**config.mk**
```make
export PLATFORM = ihp-sg13g2
export DESIGN_NAME = uart_rx_fifo
export DESIGN_NICKNAME = d
export VERILOG_FILES = /design/src/rtl/uart_pkg.sv /design/src/rtl/uart_fifo_mem.sv /design/src/rtl/uart_rx_fifo.sv
export SDC_FILE = /design/constraint.sdc
export NUM_CORES = 1
export LEC_CHECK = 0
export ABC_AREA = 0
export BUFFER_PORTS_ARGS = -buffer_cell sg13g2_buf_2
export CAP_MARGIN = 15
export CELL_PAD_IN_SITES_DETAIL_PLACEMENT = 1
export CELL_PAD_IN_SITES_GLOBAL_PLACEMENT = 2
export CORE_UTILIZATION = 30
export CTS_CLUSTER_DIAMETER = 200
export DETAILED_ROUTE_END_ITERATION = 8
export GPL_TIMING_DRIVEN = 1
export PLACE_DENSITY_LB_ADDON = 0.1
export SKIP_LAST_GASP = 1
export SYNTH_ARGS = -nofsm -noshare
export SYNTH_HDL_FRONTEND = slang
export SYNTH_SLANG_ARGS = --single-unit
```
**constraint.sdc**
```tcl
create_clock -name clk -period 1.37 [get_ports clk]
set_input_delay 0.2055 -clock clk [delete_from_list [all_inputs] [get_ports clk]]
set_output_delay 0.2055 -clock clk [all_outputs]
set_load 0.005 [all_outputs]
```
**src/rtl/uart_pkg.sv**
```systemverilog
// Shared definitions for the UART receive buffer: entry layout and capture FSM encoding.
package uart_pkg;

    // Flag offsets are relative to the bit just above the data field.
    localparam int ENT_DATA_LSB = 0;
    localparam int ENT_FERR     = 0;
    localparam int ENT_PERR     = 1;
    localparam int ENT_OVF      = 2;
    localparam int ENT_FLAG_W   = 3;

    function automatic int ent_w(input int data_w);
        return data_w + ENT_FLAG_W;
    endfunction

    typedef enum logic {
        RXF_IDLE = 1'b0,
        RXF_WAIT = 1'b1
    } rxf_state_e;

endpackage

```
**src/rtl/uart_fifo_mem.sv**
```systemverilog
// DEPTH x (DATA_W+3) register file for receive entries.
// One synchronous write port, one asynchronous read port.
module uart_fifo_mem
    import uart_pkg::*;
#(
    parameter int DEPTH  = 8,
    parameter int DATA_W = 8,
    localparam int ENT_W = ent_w(DATA_W),
    localparam int PTR_W = $clog2(DEPTH)
) (
    input  logic             clk,
    input  logic             wr_en,
    input  logic [PTR_W-1:0] wr_addr,
    input  logic [ENT_W-1:0] wr_entry,
    input  logic [PTR_W-1:0] rd_addr,
    output logic [ENT_W-1:0] rd_entry
);

    logic [ENT_W-1:0] mem_q [DEPTH];
    logic [ENT_W-1:0] mem_d [DEPTH];

    always_comb begin
        mem_d = mem_q;
        if (wr_en) begin
            mem_d[wr_addr] = wr_entry;
        end
    end

    // Storage is not reset; the top gates reads with empty.
    always_ff @(posedge clk) begin
        mem_q <= mem_d;
    end

    assign rd_entry = mem_q[rd_addr];

endmodule

```
**src/rtl/uart_rx_fifo.sv**
```systemverilog
// Receive buffer behind the UART receive engine: captures frames into a FWFT FIFO.
// Define UART_RX_FIFO_ERR_DROP_EN to ack-and-discard frames with framing/parity errors.
//
// state    | meaning
// RXF_IDLE | waiting for eng_rdy; acks and captures a frame when room (or dropping)
// RXF_WAIT | frame acked; waiting for eng_rdy to fall so one frame is captured once
module uart_rx_fifo
    import uart_pkg::*;
#(
    parameter int DEPTH  = 8,
    parameter int DATA_W = 8,
    localparam int CNT_W = $clog2(DEPTH + 1)
) (
    input  logic              clk,
    input  logic              reset,
    input  logic              eng_rdy,
    input  logic [DATA_W-1:0] eng_data,
    input  logic              eng_ferr,
    input  logic              eng_perr,
    input  logic              eng_ovf,
    output logic              eng_read,
    input  logic              rd_req,
    output logic [DATA_W-1:0] rd_data,
    output logic              rd_ferr,
    output logic              rd_perr,
    output logic              rd_ovf,
    output logic              empty,
    output logic              full,
    output logic [CNT_W-1:0]  count
);

    localparam int PTR_W = $clog2(DEPTH);
    localparam int ENT_W = ent_w(DATA_W);

    rxf_state_e       state_q, state_d;
    logic [PTR_W-1:0] wr_ptr_q, wr_ptr_d;
    logic [PTR_W-1:0] rd_ptr_q, rd_ptr_d;
    logic [CNT_W-1:0] count_q, count_d;

    logic             full_w, empty_w;
    logic             ack, wr_en, pop;
    logic [ENT_W-1:0] wr_entry, rd_entry;

    assign full_w  = (count_q == CNT_W'(DEPTH));
    assign empty_w = (count_q == '0);
    assign pop     = rd_req && !empty_w;

`ifdef UART_RX_FIFO_ERR_DROP_EN
    logic frame_err;
    assign frame_err = eng_ferr | eng_perr;
`endif

    always_comb begin
        state_d = state_q;
        ack     = 1'b0;
        wr_en   = 1'b0;
        case (state_q)
            RXF_IDLE: begin
`ifdef UART_RX_FIFO_ERR_DROP_EN
                // Errored frames need no room, so they are acked even when full.
                if (eng_rdy && (frame_err || !full_w)) begin
                    ack     = 1'b1;
                    wr_en   = !frame_err;
                    state_d = RXF_WAIT;
                end
`else
                if (eng_rdy && !full_w) begin
                    ack     = 1'b1;
                    wr_en   = 1'b1;
                    state_d = RXF_WAIT;
                end
`endif
            end
            RXF_WAIT: begin
                if (!eng_rdy) begin
                    state_d = RXF_IDLE;
                end
            end
            default: state_d = RXF_IDLE;
        endcase
    end

    always_comb begin
        wr_ptr_d = wr_ptr_q;
        rd_ptr_d = rd_ptr_q;
        count_d  = count_q;
        if (wr_en) begin
            wr_ptr_d = wr_ptr_q + PTR_W'(1);
        end
        if (pop) begin
            rd_ptr_d = rd_ptr_q + PTR_W'(1);
        end
        case ({wr_en, pop})
            2'b10:   count_d = count_q + CNT_W'(1);
            2'b01:   count_d = count_q - CNT_W'(1);
            default: count_d = count_q;
        endcase
    end

    always_ff @(posedge clk) begin
        if (reset) begin
            state_q  <= RXF_IDLE;
            wr_ptr_q <= '0;
            rd_ptr_q <= '0;
            count_q  <= '0;
        end else begin
            state_q  <= state_d;
            wr_ptr_q <= wr_ptr_d;
            rd_ptr_q <= rd_ptr_d;
            count_q  <= count_d;
        end
    end

    assign wr_entry = {eng_ovf, eng_perr, eng_ferr, eng_data};

    uart_fifo_mem #(
        .DEPTH  (DEPTH),
        .DATA_W (DATA_W)
    ) u_mem (
        .clk      (clk),
        .wr_en    (wr_en),
        .wr_addr  (wr_ptr_q),
        .wr_entry (wr_entry),
        .rd_addr  (rd_ptr_q),
        .rd_entry (rd_entry)
    );

    assign eng_read = ack;
    assign rd_data  = empty_w ? '0 : rd_entry[ENT_DATA_LSB +: DATA_W];
    assign rd_ferr  = !empty_w && rd_entry[DATA_W + ENT_FERR];
    assign rd_perr  = !empty_w && rd_entry[DATA_W + ENT_PERR];
    assign rd_ovf   = !empty_w && rd_entry[DATA_W + ENT_OVF];
    assign empty    = empty_w;
    assign full     = full_w;
    assign count    = count_q;

endmodule
```
==> metrics <==
Clock Tree Buf Depth=2; mux cell area share after synthesis=28.75%; count of cell types in the netlist=29; first-pass GRT wire length=24240 µm; Startpoint Class=flop; Ys Warns=1; initial antenna violation count=0; Max-slew headroom=92.44%; final antenna-violating net count=0; grt total ovfl=0; # fillers=1842; CTS tree=done; I/O pin cnt=33; final hold viol count=0; multi-input logic area=0.003387 mm²; die width=204.9 µm; status=finished with violations; detailed placer's ending HPWL=11730 µm; First DRT Iteration DRCs=71; H-tree levels=4; vias in the first global route=3310; Placer Congestion=0.4532; clk_skew=0.002847 ns; crit end category=output pin; register area share after synthesis=56.00%; core box area=0.02818 mm²; area grow syn2layout=22.35%; GR Util Metal3=9.374%; routing usage on Metal2=12.15%; die span in y=204.9 µm; PwrDens=771.6 mW/mm²; clock-pin transition on the worst setup and hold timing paths=0.03 ns; RSZ-0062 raised after global routing=true; DR vias/cell=5.521; CP required=1.16 ns; Peak VDD IR=0.006705 V; drt drc=0; post-layout util=37.60%; n_diodes=0; clock latency at the later pin of the worst-skew pair=0.30 ns; compound-cell area share of the yosys netlist=1.844%; GRT Metal4 Usage=0%; cts bufs inserted=17; final wirelength=15750 µm; WS Path Type=reg2out; GR peak layer=Metal2; Global Route Usage Sum=5.320%; CP arrival=1.11 ns; worst slew pin tran=0.1895 ns; Simple-Gate Fraction of Synth Area=6.788%; Avg WL per Cell=31.07 µm; Max FO, Critical Path=8; main combinational cell family by area after synthesis=multiplexers; xor/xnor share of the synthesized area=1.341%; critical path's slowest cell=dfrbpq_2; crit-path cells=buf_8 > buf_16 > mux4_1 > nand2b_1 > a21oi_2 > buf_2; cells after synthesis=343; Max Fclk=759.7 MHz; Port Buffer Count=32; initial cell density of the core=30.73%; Tot Pwr=8.176 mW; final setup fails=0; Hold WC Path Type=in2reg; drt first pass iters=4; pins over their fanout limit=1; max-cap viol count=0; minimum clock period=1.316 ns; pin count of the biggest net entering global routing=17; fin. max-slew vios=0; LEAKAGE=1132 nW; die area=0.04199 mm²; storage element area=0.004857 mm²; Synth Area per Inst=25.25 µm²; Final nets=511; Site Rows=44; Yosys reg bits=99; Root Buffer=buf_8; crit share post-route=96.08%; tap cells=0; setup TNS=0 ns; mapped cell area=0.008660 mm²; layout cell share with drive strength beyond 1=17.75%; clock sinks=99; CP max stage delay=0.19 ns; Vias=2799; failing checks=max-fanout violations
==> Yosys cell counts <==
cell,n,share of area (%)
mux4_1,22,9.7
and3_1,1,0.15
xnor2_1,5,0.84
nand2_1,16,1.3
nor2b_1,2,0.21
a21oi_1,14,1.5
nor2_1,13,1.1
nand2b_2,1,0.17
tiehi,1,0.084
xor2_1,3,0.50
nor3_2,3,0.57
or2_1,1,0.10
nor3_1,3,0.31
nor2_2,1,0.13
buf_8,7,1.9
dfrbpq_1,99,56
nor4_2,1,0.25
nand3_1,6,0.63
buf_1,20,1.7
inv_1,3,0.19
mux2_1,91,19
o21ai_1,2,0.21
buf_2,4,0.42
and2_1,1,0.10
nand2b_1,14,1.5
a21oi_2,1,0.17
buf_4,6,1.0
and2_2,1,0.13
nor2b_2,1,0.15
==> final cells by class <==
| type | instances | share of cell area [%] |
|---|---|---|
| tie | 99 | 6.781 |
| clock inverter | 13 | 0.6678 |
| clock buffer | 17 | 7.072 |
| timing repair buffer | 73 | 7.517 |
| sequential | 99 | 45.84 |
| inverter | 3 | 0.1541 |
| multi-input combinational | 203 | 31.97 |
==> final timing paths <==
kind / start / to / slack [ns] / cells past startpoint
max: rd_ptr_q[0]$_SDFFE_PP0P_ / rd_data[4] / 0.05 / 6
min: eng_rdy / state_q$_SDFF_PP0_ / 0.08 / 3
max reg2reg: count[0]$_SDFFE_PP0P_ / u_mem.mem_q[74]$_DFFE_PP_ / 0.14 / 7
min reg2reg: state_q$_SDFF_PP0_ / state_q$_SDFF_PP0_ / 0.29 / 2
==> timing repair <==
item                                    4_1_cts  5_1_grt
endpoints found under the setup margin       12       11
setup buffers                                 3        4
hold buffers                                  0        0
gates resized for setup                      21        3
pin swaps                                     3        2
==> routing by layer <==
metal   vias up  wire [µm]
Metal1     1525          -
Metal2     1264       8045
Metal3       10       7656
Metal4        0         49
Metal5        -          0
==> critical path, delay by kind of cell, from the launching register on <==
family / cells / cell delay [ns]
flops: 1 / 0.19
simple gates: 1 / 0.07
buf+inv: 3 / 0.27
mux: 1 / 0.19
compound gates: 1 / 0.09
==> state kept, by name (all words and copies together), names as in the netlist <==
register     flops
u_mem.mem_q     88
rd_ptr_q         3
wr_ptr_q         3
state_q          1
count            4
==> cells in the final DEF, fill, tap and decap left out, drive strengths merged <==
master / n
xnor2: 5
xor2: 3
tiehi: 99
inv: 16
nor3: 6
nor4: 1
o21ai: 2
or2: 1
dfrbpq: 99
nor2: 14
nand2: 16
mux4: 22
nand2b: 15
mux2: 91
nor2b: 3
and3: 1
buf: 90
nand3: 6
a21oi: 15
and2: 2
==> power by group <==
| part | switching [mW] | internal [mW] |
|---|---|---|
| clock network | 0.893 | 1.78 |
| logic | 0.285 | 0.516 |
| registers | 0.170 | 4.53 |
| total | 1.35 | 6.83 |
==> metrics by stage <==
| stage | hold WS [ns] | setup slack [ns] | instance area (µm²) | std cells |
|---|---|---|---|---|
| final | 0.07632 | 0.05365 | 10600 | 507 |
| after global routing | 0.05547 | -0.05465 | 10600 | 507 |
| after floorplan | 0.2624 | 0.2115 | 9371 | 441 |
| after CTS | 0.05382 | -0.01467 | 10550 | 503 |
| after detailed placement | 0.2835 | 0.08793 | 9580 | 471 |
| after global placement | 0.2758 | 0.1099 | 9580 | 471 |
==> logic make-up (layout without fill, tap and decap cells) <==
family | after synthesis | in the layout
other | 1 | 99
DFF | 99 | 99
xor gates and xnor gates | 8 | 8
buffers and inverters | 40 | 106
AOI/OAI and AO/OA | 17 | 17
muxes | 113 | 113
and+or+nand+nor | 65 | 65
No activity file was read; power rests on OpenSTA's default activity.
